--- src/rtl/skullfet_seq_pkg.sv ---
// Shared types and constants for the SKULLFET cell test sequencer.
package skullfet_seq_pkg;

  typedef enum logic [2:0] {
    IDLE,
    DRIVE,
    SETTLE,
    CHECK,
    DONE
  } state_t;

  localparam int NUM_VECTORS = 4;
  localparam int ERR_W       = 8;

  // Ideal cell response {inv_y, nand_y} for stimulus vector {b, a}.
  function automatic logic [1:0] exp_resp(input logic [1:0] vec);
    return {~vec[0], ~(vec[0] & vec[1])};
  endfunction

endpackage

--- src/rtl/skullfet_sync2.sv ---
// Two-flop synchronizer for one asynchronous cell output bit.
module skullfet_sync2 (
  input  logic clk,
  input  logic rst,
  input  logic d,
  output logic q
);

  logic meta;

  always_ff @(posedge clk) begin
    if (rst) begin
      meta <= 1'b0;
      q    <= 1'b0;
    end else begin
      meta <= d;
      q    <= meta;
    end
  end

endmodule

--- src/rtl/skullfet_test_sequencer.sv ---
// Walks an inverter and a NAND cell through all 4 input vectors for N passes and counts mismatches.
// Optional first-failure log enabled by defining SKULLFET_SEQ_ERRLOG_EN.
module skullfet_test_sequencer
  import skullfet_seq_pkg::*;
#(
  parameter int SETTLE_CYCLES = 8,
  parameter int LOOP_W        = 8
) (
  input  logic              wb_clk_i,
  input  logic              wb_rst_i,
  input  logic              start_i,
  input  logic [LOOP_W-1:0] loops_i,
  output logic              inv_a_o,
  output logic              nand_a_o,
  output logic              nand_b_o,
  input  logic              inv_y_i,
  input  logic              nand_y_i,
  output logic              busy_o,
  output logic              done_o,
  output logic              pass_o,
`ifdef SKULLFET_SEQ_ERRLOG_EN
  output logic              first_fail_vld_o,
  output logic [1:0]        first_fail_vec_o,
  output logic [1:0]        first_fail_obs_o,
`endif
  output logic [ERR_W-1:0]  err_cnt_o
);

  state_t            state_q, state_n;
  logic [1:0]        vec_q;
  logic [LOOP_W-1:0] loop_q, loops_q;
  logic [7:0]        settle_q;
  logic              inv_s, nand_s;
  logic              mismatch, last;

  skullfet_sync2 u_sync_inv  (.clk(wb_clk_i), .rst(wb_rst_i), .d(inv_y_i),  .q(inv_s));
  skullfet_sync2 u_sync_nand (.clk(wb_clk_i), .rst(wb_rst_i), .d(nand_y_i), .q(nand_s));

  assign mismatch = ({inv_s, nand_s} != exp_resp(vec_q));
  assign last     = (vec_q == 2'(NUM_VECTORS - 1)) && (loop_q == loops_q - 1'b1);
  assign busy_o   = (state_q != IDLE);
  assign done_o   = (state_q == DONE);

  always_comb begin
    state_n = state_q;
    case (state_q)
      IDLE:    if (start_i) state_n = DRIVE;
      DRIVE:   state_n = SETTLE;
      SETTLE:  if (settle_q == 8'd0) state_n = CHECK;
      CHECK:   state_n = last ? DONE : DRIVE;
      DONE:    state_n = IDLE;
      default: state_n = IDLE;
    endcase
  end

  always_ff @(posedge wb_clk_i) begin
    if (wb_rst_i) begin
      state_q   <= IDLE;
      vec_q     <= '0;
      loop_q    <= '0;
      loops_q   <= '0;
      settle_q  <= '0;
      err_cnt_o <= '0;
      pass_o    <= 1'b0;
      inv_a_o   <= 1'b0;
      nand_a_o  <= 1'b0;
      nand_b_o  <= 1'b0;
    end else begin
      state_q <= state_n;
      case (state_q)
        IDLE: if (start_i) begin
          vec_q     <= '0;
          loop_q    <= '0;
          err_cnt_o <= '0;
          pass_o    <= 1'b0;
          loops_q   <= (loops_i == '0) ? LOOP_W'(1) : loops_i;
        end
        DRIVE: begin
          inv_a_o  <= vec_q[0];
          nand_a_o <= vec_q[0];
          nand_b_o <= vec_q[1];
          settle_q <= 8'(SETTLE_CYCLES - 1);
        end
        SETTLE: if (settle_q != 8'd0) settle_q <= settle_q - 1'b1;
        CHECK: begin
          if (mismatch && err_cnt_o != '1) err_cnt_o <= err_cnt_o + 1'b1;
          if (last) begin
            // pass is resolved on entry to DONE so it is valid alongside done_o
            pass_o   <= (err_cnt_o == '0) && !mismatch;
            inv_a_o  <= 1'b0;
            nand_a_o <= 1'b0;
            nand_b_o <= 1'b0;
          end else begin
            vec_q <= vec_q + 1'b1;
            if (vec_q == 2'(NUM_VECTORS - 1)) loop_q <= loop_q + 1'b1;
          end
        end
        default: ;
      endcase
    end
  end

`ifdef SKULLFET_SEQ_ERRLOG_EN
  always_ff @(posedge wb_clk_i) begin
    if (wb_rst_i) begin
      first_fail_vld_o <= 1'b0;
      first_fail_vec_o <= '0;
      first_fail_obs_o <= '0;
    end else if (state_q == IDLE && start_i) begin
      first_fail_vld_o <= 1'b0;
      first_fail_vec_o <= '0;
      first_fail_obs_o <= '0;
    end else if (state_q == CHECK && mismatch && !first_fail_vld_o) begin
      first_fail_vld_o <= 1'b1;
      first_fail_vec_o <= vec_q;
      first_fail_obs_o <= {inv_s, nand_s};
    end
  end
`endif

endmodule

--- config.mk ---
export PLATFORM = ihp-sg13g2
export DESIGN_NAME = skullfet_test_sequencer
export DESIGN_NICKNAME = d
export VERILOG_FILES = /design/src/rtl/skullfet_seq_pkg.sv /design/src/rtl/skullfet_sync2.sv /design/src/rtl/skullfet_test_sequencer.sv
export SDC_FILE = /design/constraint.sdc
export NUM_CORES = 1
export LEC_CHECK = 0
export BUFFER_PORTS_ARGS = -buffer_cell sg13g2_buf_2
export CAP_MARGIN = 10
export CORE_UTILIZATION = 64
export DETAILED_ROUTE_END_ITERATION = 7
export GPL_TIMING_DRIVEN = 1
export HOLD_SLACK_MARGIN = 0.12
export PLACE_DENSITY = 0.88
export SYNTH_ARGS = -nofsm -noshare
export SYNTH_HDL_FRONTEND = slang
export SYNTH_SLANG_ARGS = --single-unit
export TNS_END_PERCENT = 10
--- constraint.sdc ---
create_clock -name wb_clk_i -period 2.8 [get_ports wb_clk_i]
set_input_delay 0.56 -clock wb_clk_i [delete_from_list [all_inputs] [get_ports wb_clk_i]]
set_output_delay 0.56 -clock wb_clk_i [all_outputs]
set_load 0.02 [all_outputs]
==> metrics.md, run 1 <==
| Metric | Value |
|---|---|
| Clock buffer depth | 2 |
| P_leak | about 130 nW |
| Vias in the first global route | ~2,200 |
| Post-layout minimum cycle time | around 1700 ps |
| Cts bufs inserted | 9 |
| CP Max Fanout | 8 |
| Crit Path Category | flop to flop |
| Busiest layer in global routing | Metal2 |
| Routed Antenna Nets | 0 |
| CTS tree | built |
| CTS clk-pin slew, worst paths | approximately 50 ps |
| Dpl hpwl | 6130 um |
| DP Area | between 0.005 and 0.006 mm2 |
| Largest net degree at the start of global routing | 9 |
| Largest family of logic cells by synthesized area | simple AND/OR/NAND/NOR gates |
| Post-Synthesis Cells | about 300 |
| Fin crit share | roughly three fifths |
| Via/cell ratio | about 5.8 |
| Post-synthesis simple-gate area fraction | 30.6% |
| Distinct cell type count after synthesis | 34 |
| H-tree lvl count | 3 |
| Routed len/inst | 20.5 um |
| Design area | ~0.0053 mm2 |
| Critical Path RT | 2890 ps |
| Top cell type's share of synthesized area | 46.3% |
| VDD IR max | around 2200 uV |
| Core Region | about 0.0071 mm2 |
| Antenna violations before repair | 0 |
| Max cap viols | 0 |
| Worst Hold Class | flop to flop |
| DR vias | around 2,300 |
| Fraction of layout cells with a size suffix above 1 | between 10 and 15% |
| Slew Limit Fails | 0 |
| GR Layer Usage Metal4 | 0% |
| Pwr dens | ~290 mW/mm2 |
| Number of DRC markers in iteration 0 | between 100 and 150 |
| First-pass GRT wire length | around 13,000 um |
| Placed Cells | between 300 and 400 |
| Synth-to-layout area growth | 14.3% |
| Status | finished, final reports clean |
| Final Power | around 1.5 mW |
| Xor/xnor share of the synthesized area | under 10% |
| Slew HR | 87.1% |
| Tapcells | 0 |
| Die Width | approximately 120 um |
| Metal3 Use GR | between 10 and 15% |
| Worst-Skew Late Latency | ~220 ps |
| # diodes | 0 |
| GRT overflow | 0 |
| Largest cells by area after synthesis | dfrbpq_1 (46%), nand2_1 (5.3%), nor2_1 (4.7%), a21oi_1 (3.9%), nor3_1 (3.5%) |
| Total GRT Usage | under 10% |
| Worst Setup End Kind | flop |
| Setup bufs post-CTS | 0 |
| Most area-hungry cell type in the Yosys netlist | dfrbpq_1 |
| Total die area | roughly 0.014 mm2 |
| Fmax | ~0.60 GHz |
| Clk sink count | 44 |
| DRT Pass-1 Iters | 4 |
| Port bufs | 26 |
| Fin nets | ~400 |
| Die Y | 120 um |
| Io pins | 27 |
| Max-fanout violation count | 0 |
| TNS Setup | 0 ps |
| Ys flop type | dfrbpq_1 |
| Routed WL | slightly below 8000 um |
| Row count | 22 |
| # setup viols final | 0 |
| Compound-cell area share of the yosys netlist | 10.5% |
| Clock root cell | buf_4 |
| Most common library cells after synthesis | dfrbpq_1 (44), nand2_1 (34), nor2_1 (30) |
| Post-CTS Hold Buffers | 0 |
| Hold Slack | about 260 ps |
| RSZ-0062 raised after global routing | no |
| Metal2 usage | 21.4% |
| Worst slew pin tran | about 320 ps |
| Starting Density | between 60% and 70% |
| Mux share of post-synthesis cell area | between 4 and 5% |
| Sequential share of the synthesized area | between 40 and 50% |
| DRC violations left | 0 |
| Synth Cell Area | 0.00465 mm2 |
| Avg Cell Area, Syn | approximately 15 um2 |
| Cell Count, Final, Fillers Out | between 300 and 400 |
| Synth warn | 1 |
| Yosys reg bits | 44 |
| CTS resizes | 0 |
| Startpoint Class | flop |
| Final hold violations | 0 |
| Clock skew | 5.04 ps |
| Worst path arrival time | between 1500 and 2000 ps |
| Most common cell in the synthesized netlist | dfrbpq_1 |
| RD Place Congestion | about 0.47 |
## path summary, 6_finish.rpt
path	from	end	slack, ps	depth (start not counted)
setup reg to reg	loops_q[0]	vec_q[0]	1140	7
hold / removal	u_sync_nand.meta	u_sync_nand.q	260	1
setup / recovery	loops_q[0]	vec_q[0]	1140	7
hold reg to reg	u_sync_nand.meta	u_sync_nand.q	260	1
## sequential cells by signal, indices dropped and copies added (netlist names)
| name | count |
|---|---|
| err_cnt_o | 8 |
| loop_q | 8 |
| loops_q | 8 |
| settle_q | 8 |
| state_q | 3 |
| vec_q | 2 |
| nand_a_o | 1 |
| nand_b_o | 1 |
| pass_o | 1 |
| u_sync_inv.meta | 1 |
| u_sync_inv.q | 1 |
| u_sync_nand.meta | 1 |
| u_sync_nand.q | 1 |
## power by group
group          switching [mW]  total, mW  internal [mW]
Sequential             0.0383      0.969          0.931
Combinational           0.195      0.310          0.115
Clock                   0.140      0.262          0.123
Total                   0.373       1.54           1.17
## logic make-up after synthesis
group,count (synthesis)
AOI/OAI and AO/OA,48
xor gates and xnor gates,11
and+or+nand+nor,159
muxes,10
other,1
buffers and inverters,31
DFF,44
## per-stage QoR
stage | util [%] | setup slack [ps]
6_report | 75.3 | 1140
5_1_grt | 75.3 | 1010
4_1_cts | 75.3 | 1120
3_5_place_dp | 73.1 | 1130
3_3_place_gp | 73.1 | 1230
2_1_floorplan | - | 1380
## layout by cell type (no fill, tap or decap), drive strengths merged
| master | count |
|---|---|
| xor2 | 2 |
| mux2 | 10 |
| nor4 | 9 |
| or3 | 2 |
| nor2 | 31 |
| a21o | 2 |
| nor3 | 18 |
| tiehi | 44 |
| nand3b | 5 |
| xnor2 | 9 |
| buf | 50 |
| nand4 | 3 |
| dfrbpq | 44 |
| nand3 | 15 |
| a22oi | 5 |
| a221oi | 6 |
| nand2 | 34 |
| a21oi | 21 |
| or2 | 1 |
| or4 | 4 |
| nor2b | 11 |
| and3 | 2 |
| o21ai | 14 |
| inv | 20 |
| nand2b | 10 |
| and2 | 11 |
| and4 | 3 |
## layer usage
metal	wire (um)	vias to the layer above	share of wire, %
Metal5	0	-	0
Metal4	315	0	4.0
Metal3	3150	63	40
Metal2	4430	987	56
Metal1	-	1207	-
## worst max-delay path: stages (launching register included)
cell and delay, ps:
dfrbpq_1 220, or4_1 270, nor3_1 140, mux2_1 200, or4_1 240, buf_1 150
a21o_1 190, o21ai_1 120
## cell type report
| cell class | instances | area, um2 |
|---|---|---|
| Tie cell | 44 | 319 |
| Fill cell | 329 | 1750 |
| Clock inverter | 4 | 21.8 |
| Sequential cell | 44 | 2160 |
| Clock buffer | 9 | 131 |
| Multi-Input combinational cell | 228 | 2260 |
| Inverter | 16 | 87.1 |
| Timing Repair Buffer | 41 | 345 |
Power figures use the tool's default switching activity.
==> run 2, diff against run 1 <==
--- a/config.mk
+++ b/config.mk
@@ -5,13 +5,14 @@
 export SDC_FILE = /design/constraint.sdc
 export NUM_CORES = 1
 export LEC_CHECK = 0
+export ABC_AREA = 1
 export BUFFER_PORTS_ARGS = -buffer_cell sg13g2_buf_2
 export CAP_MARGIN = 10
-export CORE_UTILIZATION = 64
+export CORE_UTILIZATION = 59
 export DETAILED_ROUTE_END_ITERATION = 7
 export GPL_TIMING_DRIVEN = 1
 export HOLD_SLACK_MARGIN = 0.12
-export PLACE_DENSITY = 0.88
+export PLACE_DENSITY = 0.82
 export SYNTH_ARGS = -nofsm -noshare
 export SYNTH_HDL_FRONTEND = slang
 export SYNTH_SLANG_ARGS = --single-unit
==> constraint.sdc (replaced) <==
create_clock -name wb_clk_i -period 1.65 [get_ports wb_clk_i]
set_input_delay 0.33 -clock wb_clk_i [delete_from_list [all_inputs] [get_ports wb_clk_i]]
set_output_delay 0.33 -clock wb_clk_i [all_outputs]
set_load 0.02 [all_outputs]
==> run 2 against run 1 <==
Effect of this change:
- sequential cell count stayed put
- final cell count is 8.0% higher
- sequential power is 68% higher
- clock power is 71% higher
- sequential share of layout area hardly changed
- core utilization is 2.1 points lower
- critical path depth is 7 higher
- maximum frequency is 12% higher
- register-to-register slack worse by 980 ps
- critical path type unchanged
- largest power group unchanged
==> metrics.md, run 2 <==
| Metric | Value |
|---|---|
| # diodes | 0 (unchanged) |
| Critical Path Slowest Stage Cell | dfrbpq_1 (was or4_1) |
| Sw Ratio | 23.8% (was 24.2%) |
| CTS clk-pin slew, worst paths | 50 ps (about the same) |
| Worst-Skew Late Latency | 230 ps (was 220 ps) |
| Largest net degree at the start of global routing | 9 (unchanged) |
| Max cap viols | 0 (unchanged) |
| Reg area | 0.00216 mm2 (unchanged) |
| DR vias | 2,214 (was 2,257) |
| TNS Setup | 0 ps (unchanged) |
| Status | finished, final reports clean (unchanged) |
| Routed Antenna Nets | 0 (unchanged) |
| VDD IR max | 4380 uV (was 2180 uV) |
| Metal3 WL | 2950 um (was 3150 um) |
| Dpl hpwl | 5780 um (was 6130 um) |
| RSZ-0062 raised after global routing | no (unchanged) |
| Sequential power share | 63.1% (was 62.9%) |
| Area of the multi-input gates | 0.00206 mm2 (was 0.00226 mm2) |
| Synth-to-layout area growth | 16.2% (was 14.3%) |
| Yosys reg bits | 44 (unchanged) |
| RD Place Congestion | 0.481 (was 0.469) |
| Clock buffer depth | 2 (unchanged) |
| Worst slew pin tran | 235 ps (was 323 ps) |
| Clock skew | 6.48 ps (was 5.04 ps) |
| Distinct cell type count after synthesis | 30 (was 34) |
| CP max stage delay | 210 ps (was 270 ps) |
| Avg Cell Area, Syn | 14.0 um2 (was 15.3 um2) |
| CTS tree | built (unchanged) |
| Critical Path RT | 1760 ps (was 2890 ps) |
| Ys flop type | dfrbpq_1 (unchanged) |
| Die Width | 123 um (was 120 um) |
| Core Region | 0.00726 mm2 (was 0.00707 mm2) |
| Commonest non-fill, non-tap cell in the layout | nand2_1 |
| Routed WL | 7380 um (was 7900 um) |
| Metal2 wire length | 4130 um (was 4430 um) |
| Via/cell ratio | 5.31 (was 5.85) |
| Crit Path Category | flop to flop (unchanged) |
| Layout filler cell count | 369 (was 329) |
| Row count | 22 (unchanged) |
| Io pins | 27 (unchanged) |
| Final hold violations | 0 (unchanged) |
| Worst Hold Class | input port to flop (was flop to flop) |
| Die Y | 123 um (was 120 um) |
| Number of DRC markers in iteration 0 | 151 (was 125) |
| Top cell type's share of synthesized area | 47.1% (was 46.3%) |
| Largest cells by area after synthesis | dfrbpq_1 (47%), nand2_1 (8.9%), a21oi_1 (6.5%), inv_1 (4.9%), nor2_2 (4.5%) (was dfrbpq_1 (46%), nand2_1 (5.3%), nor2_1 (4.7%), a21oi_1 (3.9%), nor3_1 (3.5%)) |
| Tapcells | 0 (unchanged) |
| Worst path arrival time | 1600 ps (was 1750 ps) |
| Combinational power share | 19.7% (was 20.1%) |
| DRT Pass-1 Iters | 4 (unchanged) |
| Fmax | 0.672 GHz (was 0.602 GHz) |
| H-tree lvl count | 3 (unchanged) |
| # setup viols final | 0 (unchanged) |
| Switch Pwr | 0.616 mW (was 0.373 mW) |
| P_leak | 140 nW (was 131 nW) |
| Cell Count, Final, Fillers Out | 417 (was 386) |
| Port bufs | 26 (unchanged) |
| Most common library cells after synthesis | nand2_1 (56), dfrbpq_1 (44), inv_1 (41) (was dfrbpq_1 (44), nand2_1 (34), nor2_1 (30)) |
| Sequential share of the synthesized area | 47.1% (was 46.3%) |
| DRC violations left | 0 (unchanged) |
| Internal | 1.98 mW (was 1.17 mW) |
| Layout Utilization | 73.2% (was 75.3%) |
| First-pass GRT wire length | 12,300 um (was 13,000 um) |
| Most common cell in the synthesized netlist | nand2_1 (was dfrbpq_1) |
| Slew Limit Fails | 0 (unchanged) |
| Clock root cell | buf_4 (unchanged) |
| Vias in the first global route | 2,179 (was 2,207) |
| Fraction of layout cells with a size suffix above 1 | 18.5% (was 10.9%) |
| Slew HR | 90.6% (was 87.1%) |
| R2r setup slk | 160 ps (was 1140 ps) |
| Post-layout minimum cycle time | 1490 ps (was 1660 ps) |
| Most frequent cells in the layout | nand2_1 (56), inv_1 (45), dfrbpq_1 (44), tiehi (44), a21oi_1 (33) (was dfrbpq_1 (44), tiehi (44), nand2_1 (34), nor2_1 (30), buf_2 (26)) |
| Fin nets | 428 (was 397) |
| Clock share of power | 17.3% (was 17.0%) |
| Starting Density | 63.0% (was 65.9%) |
| Antenna violations before repair | 0 (unchanged) |
| Fin crit share | 90.2% (was 59.3%) |
| Startpoint Class | flop (unchanged) |
| Synth warn | 1 (unchanged) |
| Worst-path cell chain | nor2_2 > nand3_1 > nor2_2 > nand3b_1 > nand2_1 > nor2_1 > nor2_2 > nand2_2 > nand2_2 > nand2_2 > buf_4 > nand3_1 > nand2_2 > nor2_2 (was or4_1 > nor3_1 > mux2_1 > or4_1 > buf_1 > a21o_1 > o21ai_1) |
| Cts bufs inserted | 9 (unchanged) |
| Total GRT Usage | 6.92% (was 7.90%) |
| Metal4 routed WL | 264 um (was 315 um) |
| Pwr dens | 488 mW/mm2 (was 290 mW/mm2) |
| GRT overflow | 0 (unchanged) |
| Synth Cell Area | 0.00457 mm2 (was 0.00465 mm2) |
| Most area-hungry cell type in the Yosys netlist | dfrbpq_1 (unchanged) |
| Place WS | 152 ps (was 1130 ps) |
| Placed Cells | 402 (was 373) |
| Highest Signal Layer | Metal5 (was Metal4) |
| Worst Setup End Kind | flop (unchanged) |
| Routed len/inst | 17.7 um (was 20.5 um) |
| Post-CTS Hold Buffers | 0 (unchanged) |
| Post-Synthesis Cells | 327 (was 304) |
| CP Max Fanout | 7 (was 8) |
| Max-fanout violation count | 0 (unchanged) |
| Worst Slack Setup Final | 162 ps (was 1140 ps) |
| Clk sink count | 44 (unchanged) |
| Total die area | 0.0151 mm2 (was 0.0145 mm2) |
## run 2: cell count changes after synthesis, sizes merged, moves of 10 or more
cell / before / now
mux2: 10 / 0
nor2: 31 / 41
and2: 11 / 1
a21oi: 21 / 34
inv: 16 / 45
nand2: 34 / 71
## run 2: final timing paths
path / from / cells past startpoint / to
setup reg to reg: loops_q[1] / 14 / loop_q[0]
setup / recovery: loops_q[1] / 14 / loop_q[0]
hold / removal: nand_y_i / 2 / u_sync_nand.meta
hold reg to reg: u_sync_inv.meta / 1 / u_sync_inv.q
## run 2: worst max-delay path, delay by kind of cell, from the launching register on
| kind | cells | cell delay [ps] |
|---|---|---|
| buf+inv | 1 | 110 |
| flops | 1 | 210 |
| simple gates | 13 | 1040 |
## run 2: kinds of logic (layout without fill, tap and decap cells)
family          count (synthesis)  in the layout  share of synthesized area [%]
compound gates                 55             55                           11.3
buf+inv                        53            100                           7.74
flops                          44             44                           47.1
simple gates                  170            170                           32.4
xor+xnor                        4              4                           1.27
other cells                     1             44                          0.159
## run 2: metal layers
layer,track usage (%),vias up
Metal3,10.2,55
Metal2,18.4,939
Metal4,0.153,2
Metal1,-,1218
Metal5,0,-
## run 2: cell type report
type	count	share of cell area, %
clock buffer	9	2.46
multi-input combinational	229	38.7
clock inverter	4	0.410
timing repair buffer	42	7.06
sequential	44	40.5
inverter	45	4.81
tie	44	6.01
## run 2: stage by stage
stage	total power, mW	instance area (um2)	hold slack [ps]
after floorplan	2.03	4890	246
after global placement	2.12	5130	249
after detailed placement	2.14	5130	251
after CTS	2.59	5280	244
after global routing	2.72	5320	230
final	2.59	5320	254
## run 2: what timing repair did
action	CTS	global route
endpoints found under the setup margin	0	7
endpoints found under the hold margin	0	0
setup buffers	0	2
resized for setup	0	1
## run 2: power groups by stage
stage               clock, mW  sequential, mW  combinational (mW)
global placement            0            1.65               0.473
floorplan                   0            1.65               0.387
global route            0.500            1.64               0.577
finish                  0.448            1.63               0.510
detailed placement          0            1.65               0.488
CTS                     0.460            1.64               0.491
==> run 3, diff against run 2 <==
--- a/config.mk
+++ b/config.mk
@@ -13,6 +13,7 @@
 export GPL_TIMING_DRIVEN = 1
 export HOLD_SLACK_MARGIN = 0.12
 export PLACE_DENSITY = 0.82
+export REMOVE_ABC_BUFFERS = 1
 export SYNTH_ARGS = -nofsm -noshare
 export SYNTH_HDL_FRONTEND = slang
 export SYNTH_SLANG_ARGS = --single-unit
==> run 3 against run 2 <==
Effect of this change:
- sequential cell count did not move
- wire length rose by 2.6%
- clock skew rose by 2.8 ps
- maximum frequency rose by 0.80%
- clock-buffer cell count did not move
- setup slack improved by 12 ps
- worst hold slack got worse by 1.4 ps
- core utilization barely moved
- critical endpoint is now loop_q[4]
- sequential share of layout area barely moved
- first-iteration DRC count fell by 2.6%
==> metrics.md, run 3 (same netlist as run 2, synthesis figures left out) <==
| Metric | Value |
|---|---|
| Synth-to-layout area growth | 16.2% (about the same) |
| Clock skew | 9.26 ps (was 6.48 ps) |
| Most frequent cells in the layout | nand2_1 (56), inv_1 (45), dfrbpq_1 (44), tiehi (44), a21oi_1 (33) (unchanged) |
| Slew HR | 92.3% (was 90.6%) |
| Fin nets | 430 (was 428) |
| Worst Setup End Kind | flop (unchanged) |
| CTS clk-pin slew, worst paths | 40 ps (was 50 ps) |
| Startpoint Class | flop (unchanged) |
| Worst path arrival time | 1580 ps (was 1600 ps) |
| Worst-Skew Late Latency | 230 ps (about the same) |
| Worst slew pin tran | 193 ps (was 235 ps) |
| Dpl hpwl | 6020 um (was 5780 um) |
| Clk sink count | 44 (unchanged) |
| Port bufs | 26 (unchanged) |
| Fin crit share | 89.5% (was 90.2%) |
| GRT overflow | 0 (unchanged) |
| VDD IR max | 5080 uV (was 4380 uV) |
| Pwr dens | 487 mW/mm2 (was 488 mW/mm2) |
| DRT Pass-1 Iters | 4 (unchanged) |
| Crit Path Category | flop to flop (unchanged) |
| Max-fanout violation count | 0 (unchanged) |
| Number of DRC markers in iteration 0 | 147 (was 151) |
| Place WS | 135 ps (was 152 ps) |
| Tapcells | 0 (unchanged) |
| Starting Density | 63.0% (unchanged) |
| Layout Utilization | 73.2% (about the same) |
| Cts bufs inserted | 9 (unchanged) |
| Total die area | 0.0151 mm2 (unchanged) |
| Row count | 22 (unchanged) |
| RR Startpoint | loops_q[0] (was loops_q[1]) |
| Commonest non-fill, non-tap cell in the layout | nand2_1 (unchanged) |
| Via/cell ratio | 5.15 (was 5.31) |
| Fraction of layout cells with a size suffix above 1 | 18.1% (was 18.5%) |
| H-tree lvl count | 3 (unchanged) |
| P_leak | 146 nW (was 140 nW) |
| Vias in the first global route | 2,151 (was 2,179) |
| RD Place Congestion | 0.472 (was 0.481) |
| Critical Path Start | loops_q[0] (was loops_q[1]) |
| Io pins | 27 (unchanged) |
| First-pass GRT wire length | 12,600 um (was 12,300 um) |
| Core Region | 0.00726 mm2 (unchanged) |
| # setup viols final | 0 (unchanged) |
| Antenna violations before repair | 0 (unchanged) |
| Routed Antenna Nets | 0 (unchanged) |
| Largest net degree at the start of global routing | 9 (unchanged) |
| Status | finished, final reports clean (unchanged) |
| Post-layout minimum cycle time | 1480 ps (was 1490 ps) |
| Post-CTS Hold Buffers | 0 (unchanged) |
| Routed len/inst | 18.1 um (was 17.7 um) |
| Routed WL | 7570 um (was 7380 um) |
| Worst Slack Setup Final | 174 ps (was 162 ps) |
| CTS tree | built (unchanged) |
| Total GRT Usage | 7.21% (was 6.92%) |
| Clock buffer depth | 2 (unchanged) |
| Die Y | 123 um (unchanged) |
| Max cap viols | 0 (unchanged) |
| DR vias | 2,157 (was 2,214) |
| CP Max Fanout | 7 (unchanged) |
| Critical Path RT | 1760 ps (about the same) |
| Slew Limit Fails | 0 (unchanged) |
| DRC violations left | 0 (unchanged) |
| # diodes | 0 (unchanged) |
| Worst Hold Class | input port to flop (unchanged) |
| Die Width | 123 um (unchanged) |
| Hold Startpoint | nand_y_i (unchanged) |
| Clock root cell | buf_4 (unchanged) |
| Layout filler cell count | 350 (was 369) |
| Final hold violations | 0 (unchanged) |
| Fmax | 0.677 GHz (was 0.672 GHz) |
-- run 3: cell count changes in the layout (fill, tap and decap cells not counted), sizes merged --
cell / previous run / this run
buf: 51 / 53
-- run 3: per-layer routing --
| metal | track usage [%] | vias up | wire [um] |
|---|---|---|---|
| Metal1 | - | 1222 | - |
| Metal2 | 19.5 | 895 | 4330 |
| Metal3 | 10.5 | 40 | 3070 |
| Metal4 | 0.0917 | 0 | 171 |
| Metal5 | 0 | - | 0 |
-- run 3: final cells by class --
cell class	instances	area, um2	share of cell area (%)
clock buffers	9	131	2.46
clock inverters	4	21.8	0.410
inverters	45	256	4.81
multi-input cells	229	2060	38.7
flip-flops and latches	44	2160	40.6
tie cells	44	319	6.01
repair buffers	44	374	7.03
-- run 3: where the power goes --
part           internal, mW  switching (mW)
Clock                 0.208           0.237
Combinational         0.183           0.324
Sequential             1.58          0.0544
-- run 3: metrics by stage --
stage / std cells / TNS (ps) / hold WS [ps] / power [mW] / cell area [um2]
6_report: 419 / 0 / 253 / 2.59 / 5310
5_1_grt: 419 / -0.107 / 229 / 2.72 / 5310
4_1_cts: 415 / 0 / 241 / 2.59 / 5280
3_5_place_dp: 402 / 0 / 250 / 2.14 / 5130
3_3_place_gp: 402 / 0 / 248 / 2.12 / 5130
2_1_floorplan: 362 / 0 / 243 / 2.01 / 4790
-- run 3: final timing paths --
check	endpoint	slack, ps	cells past startpoint
max	loop_q[4]	170	14
max reg2reg	loop_q[4]	170	14
min reg2reg	u_sync_inv.q	270	1
min	u_sync_nand.meta	250	2
-- run 3: repair_timing --
action / CTS / global route
setup buffers: 0 / 4
endpoints found under the setup margin: 0 / 8
gates resized for setup: 0 / 1
-- run 3: worst max-delay path, cell delays in order, from the launching register on --
cell and delay, ps:
dfrbpq_1 210, nor2_2 100, nand3_1 180, nor2_2 90, nand3b_1 120, nand2_1 50, nor2_1 40, nor2_2 80
nand2_2 70, nand2_2 50, nand2_2 100, buf_4 120, nand3_1 50, nand2_2 50, nor2_2 50
